### src/rtl/cpu_trace_uart_if.sv
// Trace-capture bundle between the CPU datapath observer and its UART side:
// CPU step/value inputs plus the serial line and FIFO status outputs.
interface cpu_trace_uart_if #(
   parameter int unsigned FIFO_DEPTH = 16
);
   localparam int unsigned CNT_W = $clog2(FIFO_DEPTH) + 1;

   logic             en;
   logic [7:0]       pc_in;
   logic [15:0]      reg_in;
   logic             tx;
   logic             busy;
   logic             overflow;
   logic [CNT_W-1:0] fifo_count;

   modport master (
      output en, pc_in, reg_in,
      input  tx, busy, overflow, fifo_count
   );

   modport slave (
      input  en, pc_in, reg_in,
      output tx, busy, overflow, fifo_count
   );
endinterface

### src/rtl/cpu_trace_uart.sv
// Captures {pc, R3} whenever R3 changes (or PC too, with CPU_TRACE_PC_EN defined), buffers
// the records in a FIFO and streams each as a 4-byte 8N1 UART frame: sync, pc, reg hi, reg lo.
module cpu_trace_uart #(
   parameter int unsigned CLKS_PER_BIT = 868,
   parameter int unsigned FIFO_DEPTH   = 16,
   parameter logic [7:0]  SYNC_BYTE    = 8'hA5
) (
   input logic             clk,
   input logic             reset,
   cpu_trace_uart_if.slave bus
);
   localparam int unsigned BAUD_W = $clog2(CLKS_PER_BIT);
   localparam int unsigned PTR_W  = $clog2(FIFO_DEPTH);
   localparam int unsigned CNT_W  = PTR_W + 1;
   localparam logic [BAUD_W-1:0] BAUD_LAST  = BAUD_W'(CLKS_PER_BIT - 1);
   localparam logic [CNT_W-1:0]  FULL_COUNT = CNT_W'(FIFO_DEPTH);

   typedef enum logic [1:0] {StIdle, StStart, StData, StStop} state_t;

   state_t             state_q;
   logic [23:0]        mem [FIFO_DEPTH];
   logic [PTR_W-1:0]   wr_ptr_q;
   logic [PTR_W-1:0]   rd_ptr_q;
   logic [CNT_W-1:0]   count_q;
   logic [15:0]        last_reg_q;
   logic               overflow_q;
   logic               tx_q;
   logic               busy_q;
   logic [23:0]        rec_q;
   logic [BAUD_W-1:0]  baud_q;
   logic [2:0]         bit_idx_q;
   logic [1:0]         byte_idx_q;

   logic               capture;
   logic               full;
   logic               push_ok;
   logic               pop;
   logic [7:0]         cur_byte;

`ifdef CPU_TRACE_PC_EN
   logic [7:0] last_pc_q;

   assign capture = bus.en && ((bus.reg_in != last_reg_q) || (bus.pc_in != last_pc_q));

   always_ff @(posedge clk or posedge reset) begin
      if (reset) begin
         last_pc_q <= 8'h00;
      end else if (bus.en) begin
         last_pc_q <= bus.pc_in;
      end
   end
`else
   assign capture = bus.en && (bus.reg_in != last_reg_q);
`endif

   // Fullness uses the pre-edge count, so a same-cycle pop never rescues a push.
   assign full    = (count_q == FULL_COUNT);
   assign push_ok = capture && !full;
   assign pop     = (state_q == StIdle) && (count_q != '0);

   always_ff @(posedge clk) begin
      if (push_ok) begin
         mem[wr_ptr_q] <= {bus.pc_in, bus.reg_in};
      end
   end

   always_ff @(posedge clk or posedge reset) begin
      if (reset) begin
         wr_ptr_q   <= '0;
         rd_ptr_q   <= '0;
         count_q    <= '0;
         last_reg_q <= 16'h0000;
         overflow_q <= 1'b0;
      end else begin
         if (capture) begin
            last_reg_q <= bus.reg_in;
         end
         if (capture && full) begin
            overflow_q <= 1'b1;
         end
         if (push_ok) begin
            wr_ptr_q <= wr_ptr_q + PTR_W'(1);
         end
         if (pop) begin
            rd_ptr_q <= rd_ptr_q + PTR_W'(1);
         end
         count_q <= count_q + CNT_W'(push_ok) - CNT_W'(pop);
      end
   end

   always_comb begin
      cur_byte = SYNC_BYTE;
      unique case (byte_idx_q)
         2'd0: cur_byte = SYNC_BYTE;
         2'd1: cur_byte = rec_q[23:16];
         2'd2: cur_byte = rec_q[15:8];
         2'd3: cur_byte = rec_q[7:0];
         default: cur_byte = SYNC_BYTE;
      endcase
   end

   // tx and busy are registered from the current state, so the line trails the FSM by one cycle.
   always_ff @(posedge clk or posedge reset) begin
      if (reset) begin
         state_q    <= StIdle;
         tx_q       <= 1'b1;
         busy_q     <= 1'b0;
         rec_q      <= '0;
         baud_q     <= '0;
         bit_idx_q  <= '0;
         byte_idx_q <= '0;
      end else begin
         busy_q <= (state_q != StIdle) || (count_q != '0);
         unique case (state_q)
            StIdle: begin
               tx_q <= 1'b1;
               if (pop) begin
                  rec_q      <= mem[rd_ptr_q];
                  byte_idx_q <= '0;
                  baud_q     <= '0;
                  state_q    <= StStart;
               end
            end
            StStart: begin
               tx_q <= 1'b0;
               if (baud_q == BAUD_LAST) begin
                  baud_q    <= '0;
                  bit_idx_q <= '0;
                  state_q   <= StData;
               end else begin
                  baud_q <= baud_q + BAUD_W'(1);
               end
            end
            StData: begin
               tx_q <= cur_byte[bit_idx_q];
               if (baud_q == BAUD_LAST) begin
                  baud_q <= '0;
                  if (bit_idx_q == 3'd7) begin
                     state_q <= StStop;
                  end else begin
                     bit_idx_q <= bit_idx_q + 3'd1;
                  end
               end else begin
                  baud_q <= baud_q + BAUD_W'(1);
               end
            end
            StStop: begin
               tx_q <= 1'b1;
               if (baud_q == BAUD_LAST) begin
                  baud_q <= '0;
                  if (byte_idx_q == 2'd3) begin
                     state_q <= StIdle;
                  end else begin
                     byte_idx_q <= byte_idx_q + 2'd1;
                     state_q    <= StStart;
                  end
               end else begin
                  baud_q <= baud_q + BAUD_W'(1);
               end
            end
            default: state_q <= StIdle;
         endcase
      end
   end

   assign bus.tx         = tx_q;
   assign bus.busy       = busy_q;
   assign bus.overflow   = overflow_q;
   assign bus.fifo_count = count_q;
endmodule

### src/flat_wrapper.sv
// flat-port wrapper written by rule: the top's interface ports become plain ports
module cpu_trace_uart_flat 
#(
   parameter int unsigned CLKS_PER_BIT = 868,
   parameter int unsigned FIFO_DEPTH   = 16,
   parameter logic [7:0]  SYNC_BYTE    = 8'hA5
)
  (clk, reset, bus_en, bus_pc_in, bus_reg_in, bus_tx, bus_busy, bus_overflow, bus_fifo_count);
  cpu_trace_uart_if #(.FIFO_DEPTH(FIFO_DEPTH)) bus_i ();
  input logic clk;
  input logic reset;
  input wire logic [$bits(bus_i.en)-1:0] bus_en;
  input wire logic [$bits(bus_i.pc_in)-1:0] bus_pc_in;
  input wire logic [$bits(bus_i.reg_in)-1:0] bus_reg_in;
  output wire logic [$bits(bus_i.tx)-1:0] bus_tx;
  output wire logic [$bits(bus_i.busy)-1:0] bus_busy;
  output wire logic [$bits(bus_i.overflow)-1:0] bus_overflow;
  output wire logic [$bits(bus_i.fifo_count)-1:0] bus_fifo_count;
  assign bus_i.en = bus_en;
  assign bus_i.pc_in = bus_pc_in;
  assign bus_i.reg_in = bus_reg_in;
  assign bus_tx = bus_i.tx;
  assign bus_busy = bus_i.busy;
  assign bus_overflow = bus_i.overflow;
  assign bus_fifo_count = bus_i.fifo_count;
  cpu_trace_uart #(.CLKS_PER_BIT(CLKS_PER_BIT), .FIFO_DEPTH(FIFO_DEPTH), .SYNC_BYTE(SYNC_BYTE)) u_core (.clk(clk), .reset(reset), .bus(bus_i));
endmodule
### config.mk
export PLATFORM = asap7
export DESIGN_NAME = cpu_trace_uart_flat
export DESIGN_NICKNAME = d
export VERILOG_FILES = /design/src/rtl/cpu_trace_uart_if.sv /design/src/rtl/cpu_trace_uart.sv /design/src/flat_wrapper.sv
export SDC_FILE = /design/constraint.sdc
export NUM_CORES = 1
export LEC_CHECK = 0
export BUFFER_PORTS_ARGS = -buffer_cell BUFx2_ASAP7_75t_R
export CORE_MARGIN = 0.5
export CORE_UTILIZATION = 55
export CORNER = BC
export CTS_CLUSTER_SIZE = 25
export DETAILED_ROUTE_END_ITERATION = 16
export PLACE_DENSITY = 0.8
export SLEW_MARGIN = 20
export SYNTH_ARGS = -nofsm -noshare
export SYNTH_HDL_FRONTEND = slang
export SYNTH_SLANG_ARGS = --single-unit
### constraint.sdc
# times in ps, capacitances in fF
create_clock -name clk -period 526 [get_ports clk]
set_clock_uncertainty 20 [all_clocks]
set_input_delay 26.3 -clock clk [delete_from_list [all_inputs] [get_ports clk]]
set_output_delay 26.3 -clock clk [all_outputs]
set_load 5 [all_outputs]
; After elaboration in Yosys (flattened, before gate mapping)
; Memory sizes are Yosys's and may differ from the RTL's. A register that Yosys moved wholly into a read port is not among the register bits.
; Index checks and enable logic that the tools add are counted.
[totals]
mem_count = 1
ff_bits = 49
in_bits = 27
output_inout_bits = 8
word_cells = 79
mem_bits_rw = 384
[classes]
n_mux = 24
n_eq_ne = 17
add_sub_neg = 7
n_reduce_logical = 18
magnitude_cmp = 1
[mem_list]
columns = memory, words, word_bits, read_ports, rd_clocked_by_memory_dff, wr, line_no
row1 = u_core.mem, 16, 24, 1, 1, 1, cpu_trace_uart.sv:21  ; logic [23:0] mem [FIFO_DEPTH];
[op_table]
columns = operator, count
row1 = case mux 8 bit (4 select lines), 1
row2 = two-way mux 10 bit, 2
row3 = case mux 10 bit (2 select lines), 1
row4 = two-way mux 2 bit, 8
row5 = inequality test 16 bit, 1
row6 = "adder 10 x 1 -> 10 bit, second input constant", 1
row7 = "equality test 10 bit, second input constant", 1
row8 = "inequality test 2 x 1 -> 1 bit, second input constant", 5
row9 = two-way mux 3 bit, 3
row10 = "adder 4 x 1 -> 4 bit, second input constant", 2
row11 = "equality test 2 bit, second input constant", 4
row12 = case mux 2 bit (4 select lines), 1
row13 = AND reduction 4 bit, 2
row14 = case mux 3 bit (2 select lines), 1
row15 = nonzero test 2 bit, 3
row16 = adder 5 x 1 -> 5 bit, 1
row17 = "equality test 5 bit, second input constant", 1
row18 = AND reduction 5 bit, 1
row19 = nonzero test 5 bit, 1
row20 = subtractor 5 x 1 -> 5 bit, 1
row21 = "equality test 2 x 1 -> 1 bit, second input constant", 2
row22 = logical AND 1 bit, 4
row23 = logical NOT 2 bit, 2
row24 = "less-than comparator 3 x 4 -> 1 bit, second input constant", 1
row25 = 13 further kinds, 17

; Logic depth before layout (Yosys ltp)
; Gate-level depths: netlist of run 1.
[depth]
ltp_word = 5
depth_mapped = 13

; Worst setup path after synthesis of run 1
; Ideal clock, no wire load.
[synth_timing]
kind = flip-flop to flip-flop
startpoint = reg u_core.last_reg_q[14]
endpoint = reg u_core.count_q[4], in the netlist u_core.bus.fifo_count[4]
n_path_buf = 2
t_required_ps = 491.3
t_arrival_ps = 283.3
setup_time_ps = 14.7
path_stages_with_launch = 13
slack_ps = 207.9
path_cell_list = DFFASRHQNx1 -> XOR2x1 -> AND4x1 -> AND2x2 -> AO21x1 -> BUFx2 -> BUFx2 -> OR3x1 -> FAx1 -> INVx1 -> OR4x1 -> OA21x2 -> XNOR2x2
[synth_between]
elab_chain_cells = 5
[synth_rtl]
columns = element, line_no
row1 = from (decl), cpu_trace_uart.sv:25  ; logic [15:0] last_reg_q;
row2 = from (signal assigned), cpu_trace_uart.sv:76  ; last_reg_q <= bus.reg_in;
row3 = inequality test 16 bit, cpu_trace_uart.sv:53  ; assign capture = bus.en && (bus.reg_in != last_reg_q);
row4 = logical AND 1 bit, cpu_trace_uart.sv:53
row5 = logical AND 1 bit, cpu_trace_uart.sv:58  ; assign push_ok = capture && !full;
row6 = adder 5 x 1 -> 5 bit, cpu_trace_uart.sv:87  ; count_q <= count_q + CNT_W'(push_ok) - CNT_W'(pop);
row7 = subtractor 5 x 1 -> 5 bit, cpu_trace_uart.sv:87
row8 = to (signal assigned), cpu_trace_uart.sv:87
row9 = to (decl), cpu_trace_uart.sv:24  ; logic [CNT_W-1:0] count_q;
; Every way passes these cells.
; A chain may end at the register's enable or synchronous reset.

; Final worst setup path of run 1
[layout_timing]
startpoint = reg u_core.wr_ptr_q[3]
endpoint = mem u_core.mem[8][6]
[layout_lines]
columns = element, line_no
row1 = from (decl), cpu_trace_uart.sv:22  ; logic [PTR_W-1:0] wr_ptr_q;
row2 = from (signal assigned), cpu_trace_uart.sv:82  ; wr_ptr_q <= wr_ptr_q + PTR_W'(1);
row3 = to (decl), cpu_trace_uart.sv:21
; Straight into the memory's write port.

==> results of run 1 <==
-- worst max-delay path by stage --
stage	startpoint	end	slack (ps)	cells after the start
2_1_floorplan	u_core.last_reg_q[14]$_DFFE_PP0P_	u_core.bus.fifo_count[4]$_DFF_PP0_	208	12
3_3_place_gp	bus_reg_in[3]	u_core.mem[13][7]$_DFFE_PP_	157	7
3_5_place_dp	u_core.wr_ptr_q[1]$_DFFE_PP0P_	u_core.mem[10][4]$_DFFE_PP_	152	5
4_1_cts	u_core.wr_ptr_q[1]$_DFFE_PP0P_	u_core.mem[10][8]$_DFFE_PP_	145	6
5_1_grt	u_core.wr_ptr_q[3]$_DFFE_PP0P_	u_core.mem[8][6]$_DFFE_PP_	123	8
6_report	u_core.wr_ptr_q[3]$_DFFE_PP0P_	u_core.mem[8][6]$_DFFE_PP_	129	8
-- timing repair --
action | 4_1_cts | 5_1_grt
resized for setup | 0 | 0
setup buffers | 0 | 0
endpoints found under the hold margin | 421 | 1
hold buffers | 113 | 1
endpoints found under the setup margin | 0 | 0
-- worst reg2reg max path: stages, from the launching register on --
cell	delay, ps
DFFASRHQNx1	61
INVx1	23
NAND2x1	63
OR4x1	40
AO21x1	45
BUFx3	43
NAND2x1	63
OA21x2	18
BUFx2	13
-- sequential cells by signal (all words and copies together), names as in the netlist --
signal	cells
u_core.rec_q	24
u_core.wr_ptr_q	4
u_core.bus.overflow	1
u_core.bus.busy	1
u_core.baud_q	10
u_core.bit_idx_q	3
u_core.rd_ptr_q	4
u_core.bus.tx	1
u_core.last_reg_q	16
u_core.bus.fifo_count	5
u_core.mem	384
u_core.byte_idx_q	2
u_core.state_q	2
-- cells in the mapped netlist, types with 5 or more instances --
cell,count,share of area (%)
DFFHQNx1,384,34
INVx1,348,4.6
OA21x2,309,9.5
NAND2x1,298,7.8
AO21x1,279,7.3
OA211x2,210,7.4
BUFx2,182,4.0
OR3x1,114,3.0
AND3x1,113,3.0
OR4x1,107,3.3
DFFASRHQNx1,73,8.3
BUFx3,55,1.4
AOI21x1,51,1.8
AND2x2,22,0.58
BUFx6f,11,0.48
XNOR2x2,11,0.53
AO21x2,9,0.28
NOR2x1,9,0.24
OR2x2,9,0.24
AND4x1,8,0.25
OAI21x1,8,0.28
XNOR2x1,8,0.42
XOR2x2,7,0.34
NAND2x2,5,0.22
-- layer usage --
metal | GRT usage [%] | wire [um]
M2 | 35.4 | 2630
M4 | 2.79 | 1270
M7 | 0 | 0
M3 | 31.8 | 4130
M5 | 2.35 | 219
M6 | 0 | 1
-- cell type report --
cell class	count	area share [%]
inverter	348	4.43
multi-input combinational	1594	45.6
timing repair buffer	178	4.10
sequential	457	40.6
clock buffer	34	2.64
clock inverter	5	0.136
tie	73	0.928
tap	180	1.53
-- through the flow --
stage               setup slack, ps  utilization [%]
floorplan                       208                -
global placement                157             54.7
detailed placement              152             54.7
CTS                             145             57.7
global route                    123             57.8
finish                          129             57.8
-- logic make-up after synthesis --
family	synth area share, %
adders and majority gates	0.0614
buffers and inverters	10.8
and+or+nand+nor	18.9
xor gates and xnor gates	1.39
DFF	42.0
other	0.0132
AOI/OAI and AO/OA	26.8
-- power by group through the flow --
stage               logic [mW]  clock network (mW)  registers, mW
finish                    2.24               0.956           2.64
CTS                       2.21               0.950           2.64
global route              2.31               0.985           2.66
global placement          2.13                   0           2.67
floorplan                 2.03                   0           2.64
detailed placement        2.15                   0           2.68
==> out/results.ini, run 1 <==
[outcome]
status=completed

[power_and_ir_drop]
combPwrFrac_pct=38.4
finalPower_mw=5.84
ir_drop_v=0.00685
p_switching_mw=1.89
sequentialPowerShare_pct=45.2
clkPwrFrac_pct=16.4
p_leak_nw=207
swShare_pct=32.3
power_per_cell_area_nw_per_um2=17000
internal-power_mw=3.95

[timing]
hold_viol_final=0
final.min_clock_period_ps=397
rsz0062_at_grt=false
max_freq_mhz=2520
setup_tns_ps=0
fin_crit_sh_pct=75.6
tightest_slew_ps=232
drv_slew=0
slew_headroom_pct=27.5
setup_viol=0
holdWs_ps=1.60

[layout]
multi_input_area_um2=157
register_area_um2=140
nFillCells=2843
nNetsFinal=2703
area_growth_pct=3.45
drive_gt1_share_pct=30.0
antenna_cells=0
design_area_um2=344
finalNonFillerCells=2869
mostFrequentLayoutCell=DFFHQNx1
mostFrequentLayoutCells=DFFHQNx1 (384), INVx1 (346), OA21x2 (309)

[critical_path]
path_cells=INVx1 > NAND2x1 > OR4x1 > AO21x1 > BUFx3 > NAND2x1 > OA21x2 > BUFx2
worst-path-buf-inv=3
cp_slowest_cell=NAND2x1
slowest_delay_ps=63
start_kind=flop
cpLargestDelayFamily=simple AND/OR/NAND/NOR gates
endpoint_kind=flop
required_ps=570
crit_fanout=36
cp_common_cell=NAND2x1
r2r_slack_ps=129
critPathKind=reg -> reg
r2r-end=u_core.mem[8][6]$_DFFE_PP_
reg2reg_from=u_core.wr_ptr_q[3]$_DFFE_PP0P_
reg2reg_depth=8
arrival_ps=442

[worst_hold_path]
min_to=u_core.mem[8][0]$_DFFE_PP_
holdPathStages=5
hold_class=in -> reg
min_from=bus_reg_in[0]

[drt]
postRouteAntennaNets=0
wl_mm=8.25
drc_errors=0
post_drt_wl_per_cell_um=2.87
firstDrtPassIters=4
detail_route.iter0.violations=743
via_per_inst=8.68
vias=24900

[clocking]
cts_sinks=457
cts_buffers=23
clk_path_buf_depth=3
htree_levels=1
cts_root_buf=BUFx8
clk_pin_slew_ps=21
cts_tree=built
clock_latency_ps=75

[yosys]
yosysUniqueCellTypes=39
syn-cell-area_um2=333
seq_area_frac_synth_pct=42.0
syn_inst=2655
async_flop_share_pct=16.0
ys_seq_elements=457
synth_flop_cell=DFFHQNx1
postSynthAreaPerCell_um2=0.125
synth_warnings=1

[placement]
dpl.hpwl_mm=4.53
place_area_um2=326
io_buffers=34
placed_cells=2715
globalplace.congestion=0.573

[global_routing]
grt_max_degree=124
grt_overflow=0
grtUsageTotal_pct=14.9
grt_pass1_vias=21800
grt_pass1_wl_mm=12.3

[flow_run]
maxCapViolations=0

[floorplanning]
die_area_um2=655
core.rowCount=90
die_x_um=25.6
die_h_um=25.6
start_util_pct=55.8
io_pins=35
core_area_um2=596

Power figures use the tool's default switching activity.
==> run 2, diff against run 1 <==
==> constraint.sdc (replaced) <==
# times in ps, capacitances in fF
create_clock -name clk -period 410 [get_ports clk]
set_clock_uncertainty 20 [all_clocks]
set_input_delay 20.5 -clock clk [delete_from_list [all_inputs] [get_ports clk]]
set_output_delay 20.5 -clock clk [all_outputs]
set_load 5 [all_outputs]
==> out/results.ini, run 2 (synthesis gave the netlist of run 1 again) <==
[drt]
wl_mm=7.81
post_drt_wl_per_cell_um=2.70
vias=24500
drc_errors=0
postRouteAntennaNets=0
via_per_inst=8.47
detail_route.iter0.violations=654
firstDrtPassIters=4

[timing]
setup_viol=0
max_freq_mhz=2840
final.min_clock_period_ps=353
drv_slew=0
slew_headroom_pct=24.1
rsz0062_at_grt=false
fin_crit_sh_pct=86.0
setup_tns_ps=0
hold_viol_final=0
tightest_slew_ps=243

[layout]
area_growth_pct=3.68
nFillCells=2829
finalNonFillerCells=2892
antenna_cells=0
mostFrequentLayoutCell=DFFHQNx1
design_area_um2=345
drive_gt1_share_pct=30.6
largest_reg_flops=384
regMostFlops=u_core.mem
reg.largest.list=u_core.mem (384), u_core.rec_q (24), u_core.last_reg_q (16)
nNetsFinal=2725
mostFrequentLayoutCells=DFFHQNx1 (384), INVx1 (346), OA21x2 (309)

[floorplanning]
die_h_um=25.6
io_pins=35
die_x_um=25.6
core_area_um2=596
core.rowCount=90
start_util_pct=55.8
die_area_um2=655

[global_routing]
grt_overflow=0
grt_pass1_vias=21600
grtUsageTotal_pct=14.2
grt_pass1_wl_mm=11.8
grt_max_degree=99

[critical_path]
required_ps=455
reg2reg_depth=8
arrival_ps=398
start_kind=flop
r2r-end=u_core.mem[13][6]$_DFFE_PP_
reg2reg_from=u_core.bus.fifo_count[2]$_DFF_PP0_
endpoint_kind=flop
crit_fanout=43
r2r_slack_ps=57
critPathKind=reg -> reg

[power_and_ir_drop]
sequentialPowerShare_pct=45.7
p_leak_nw=208
ir_drop_v=0.00666
p_switching_mw=2.39
swShare_pct=32.3
combPwrFrac_pct=39.0
power_per_cell_area_nw_per_um2=21400
clkPwrFrac_pct=15.3
finalPower_mw=7.39
internal-power_mw=5.01

[outcome]
status=completed

[clocking]
clk_pin_slew_ps=17
clock_latency_ps=74
cts_tree=built
htree_levels=1
clk_path_buf_depth=3
cts_buffers=23
cts_root_buf=BUFx8
postCtsSetupRepairBufs=0
cts_sinks=457

[placement]
globalplace.congestion=0.587
placed_cells=2737
place_area_um2=328
io_buffers=34
dpl.hpwl_mm=4.63

[flow_run]
maxCapViolations=0

[worst_hold_path]
hold_class=in -> async

==> run 2: how the worst max path moves through the flow <==
stage / end / start
global placement: u_core.mem[13][5]$_DFFE_PP_ / bus_reg_in[15]
finish: u_core.mem[13][6]$_DFFE_PP_ / u_core.bus.fifo_count[2]$_DFF_PP0_
floorplan: u_core.bus.fifo_count[4]$_DFF_PP0_ / u_core.last_reg_q[14]$_DFFE_PP0P_
global route: u_core.mem[13][6]$_DFFE_PP_ / u_core.bus.fifo_count[3]$_DFF_PP0_
detailed placement: u_core.mem[2][11]$_DFFE_PP_ / u_core.bus.fifo_count[2]$_DFF_PP0_
CTS: u_core.mem[13][6]$_DFFE_PP_ / u_core.bus.fifo_count[2]$_DFF_PP0_
==> run 2: per-layer routing <==
layer / share of wire [%] / track usage (%) / routed length (um)
M2: 33 / 33.8 / 2570
M3: 50 / 29.7 / 3870
M4: 16 / 3.43 / 1210
M5: 2.0 / 1.76 / 154
M6: 0 / 0 / 0
M7: 0 / 0 / 0
==> run 2: critical path, stage by stage (launching register included) <==
cell         delay (ps)
DFFASRHQNx1          58
AND3x1               26
INVx1                11
OR3x1                34
OA211x2              53
BUFx3                36
AO21x1               33
OA21x2               13
BUFx2                13
==> run 2: what timing repair did <==
| item | 4_1_cts | 5_1_grt |
|---|---|---|
| resized for setup | 0 | 0 |
| endpoints found under the hold margin | 458 | 1 |
| hold buffers | 114 | 1 |
==> run 2: power by group through the flow <==
stage / Clock [mW] / Sequential (mW) / Combinational (mW)
finish: 1.13 / 3.38 / 2.89
global route: 1.17 / 3.41 / 2.98
CTS: 1.13 / 3.38 / 2.85
detailed placement: 0 / 3.43 / 2.77
global placement: 0 / 3.42 / 2.74
floorplan: 0 / 3.38 / 2.60
==> run 2: cell type report <==
type	count	area [um^2]	share of cell area (%)
tie cells	73	3.19	0.926
flip-flops and latches	457	140	40.5
well taps	180	5.25	1.52
repair buffers	200	15.9	4.61
inverters	348	15.3	4.42
clock inverters	5	0.365	0.106
clock buffers	35	8.16	2.37
multi-input cells	1594	157	45.5
==> run 2: metrics by stage <==
step	hold slack, ps	utilization, %	setup slack, ps
floorplan	11.8	-	91.9
detailed placement	18.9	55.0	92.3
finish	4.34	57.9	57.4
CTS	0.390	57.9	77.8
global route	0.0230	57.9	57.8
global placement	18.1	55.0	98.2
==> run 3, diff against run 2 <==
--- a/config.mk
+++ b/config.mk
@@ -11,6 +11,7 @@
 export CORNER = BC
 export CTS_CLUSTER_SIZE = 25
 export DETAILED_ROUTE_END_ITERATION = 16
+export GPL_TIMING_DRIVEN = 0
 export PLACE_DENSITY = 0.8
 export SLEW_MARGIN = 20
 export SYNTH_ARGS = -nofsm -noshare
==> out/results.ini, run 3 (synthesis gave the netlist of run 1 again) <==
[floorplanning]
die_x_um=25.6
start_util_pct=55.8
die_h_um=25.6
io_pins=35
die_area_um2=655
core.rowCount=90
core_area_um2=596

[power_and_ir_drop]
p_leak_nw=224
ir_drop_v=0.00726
power_per_cell_area_nw_per_um2=21200

[critical_path]
critPathKind=reg -> reg
start_kind=flop
arrival_ps=392
crit_fanout=10
endpoint_kind=flop
required_ps=445

[layout]
antenna_cells=0
area_growth_pct=8.97
largest_reg_flops=384
design_area_um2=362
nNetsFinal=2936
reg.largest.list=u_core.mem (384), u_core.rec_q (24), u_core.last_reg_q (16)
mostFrequentLayoutCells=DFFHQNx1 (384), INVx1 (347), BUFx2 (340)
drive_gt1_share_pct=35.6
mostFrequentLayoutCell=DFFHQNx1
regMostFlops=u_core.mem

[placement]
io_buffers=18
globalplace.congestion=0.679
place_area_um2=343
dpl.hpwl_mm=6.83

[drt]
wl_mm=9.18
drc_errors=0
m3WireLength_mm=4.51
wl_m4_mm=1.52
via_per_inst=8.50
wl_m2_mm=2.96
post_drt_wl_per_cell_um=2.96
firstDrtPassIters=4
vias=26400
detail_route.iter0.violations=739
postRouteAntennaNets=0

[timing]
final.min_clock_period_ps=357
drv_slew=0
max_freq_mhz=2800
setup_viol=0
hold_viol_final=0
slew_headroom_pct=76.7
setup_tns_ps=0
tightest_slew_ps=74.4
fin_crit_sh_pct=87.2
rsz0062_at_grt=false

[global_routing]
grt_pass1_vias=22800
grt_pass1_wl_mm=13.3
grt_overflow=0
grt_max_degree=30
grtUsageTotal_pct=16.6

[clocking]
clk_path_buf_depth=3
clk_pin_slew_ps=19
postCtsSetupRepairBufs=0
cts_root_buf=BUFx8
cts_tree=built
cts_sinks=457
hold_buffers=136
cts_resized=0
htree_levels=1
cts_buffers=23
clock_latency_ps=78

[flow_run]
maxCapViolations=0

[worst_hold_path]
hold_class=in -> reg

[outcome]
status=completed

## run 3: cell types whose count changed in the layout (fill, tap and decap cells not counted), sizes merged
cell  delta
BUF    +213
INV      -1
## run 3: critical path, cell delays in order (launching register included)
cell and delay [ps]:
DFFASRHQNx1 50, XNOR2x1 19, OR4x1 18, NOR2x1 19, AO21x1 20, BUFx2 25, BUFx2 32, OR3x1 31
FAx1 28, INVx1 10, OR4x1 27, OA21x2 14, XNOR2x2 20
## run 3: power breakdown
group          switching [mW]  internal, mW
logic                    1.47          1.61
registers               0.406          2.96
clock network           0.599         0.632
## run 3: area by class of cell
type / instances / area [um^2]
tie cells: 73 / 3.19
clock buffers: 37 / 9.26
well taps: 180 / 5.25
plain buffers: 255 / 20.6
flip-flops and latches: 457 / 140
inverters: 348 / 15.2
repair buffers: 156 / 11.9
clock inverters: 4 / 0.292
multi-input cells: 1594 / 157
fillers: 3067 / 233
## run 3: through the flow
| stage | util (%) | instances | power [mW] | hold slack [ps] | setup WS (ps) |
|---|---|---|---|---|---|
| 2_1_floorplan | - | 2727 | 5.99 | 11.8 | 91.9 |
| 3_5_place_dp | 57.6 | 2927 | 6.36 | 15.2 | 65.8 |
| 5_1_grt | 60.8 | 3104 | 7.83 | 3.23 | 48.9 |
| 6_report | 60.8 | 3104 | 7.68 | 2.71 | 52.6 |
| 3_3_place_gp | 57.5 | 2925 | 6.31 | 17.2 | 68.3 |
| 4_1_cts | 60.8 | 3104 | 7.62 | 1.81 | 58.4 |
## run 3: path summary, 6_finish.rpt
path / start / endpoint / slack (ps) / cells past startpoint
max reg2reg: u_core.last_reg_q[0]$_DFFE_PP0P_ / u_core.bus.fifo_count[4]$_DFF_PP0_ / 53 / 12
min in group asynchronous: reset / u_core.baud_q[0]$_DFFE_PP0P_ / 11 / 8
max: u_core.last_reg_q[0]$_DFFE_PP0P_ / u_core.bus.fifo_count[4]$_DFF_PP0_ / 53 / 12
max in group asynchronous: reset / u_core.last_reg_q[3]$_DFFE_PP0P_ / 276 / 10
min: bus_reg_in[0] / u_core.mem[14][0]$_DFFE_PP_ / 3 / 6
min reg2reg: u_core.bus.overflow$_DFFE_PP0P_ / u_core.bus.overflow$_DFFE_PP0P_ / 18 / 1
## run 3: layer usage
| metal | up-vias | part of all wire [%] | GRT usage, % |
|---|---|---|---|
| M7 | - | 0.087 | 0.129 |
| M6 | 2 | 0.11 | 0.0196 |
| M5 | 13 | 1.9 | 1.90 |
| M4 | 180 | 17 | 5.31 |
| M3 | 2572 | 49 | 34.5 |
| M2 | 14300 | 32 | 38.6 |
| M1 | 9357 | - | - |
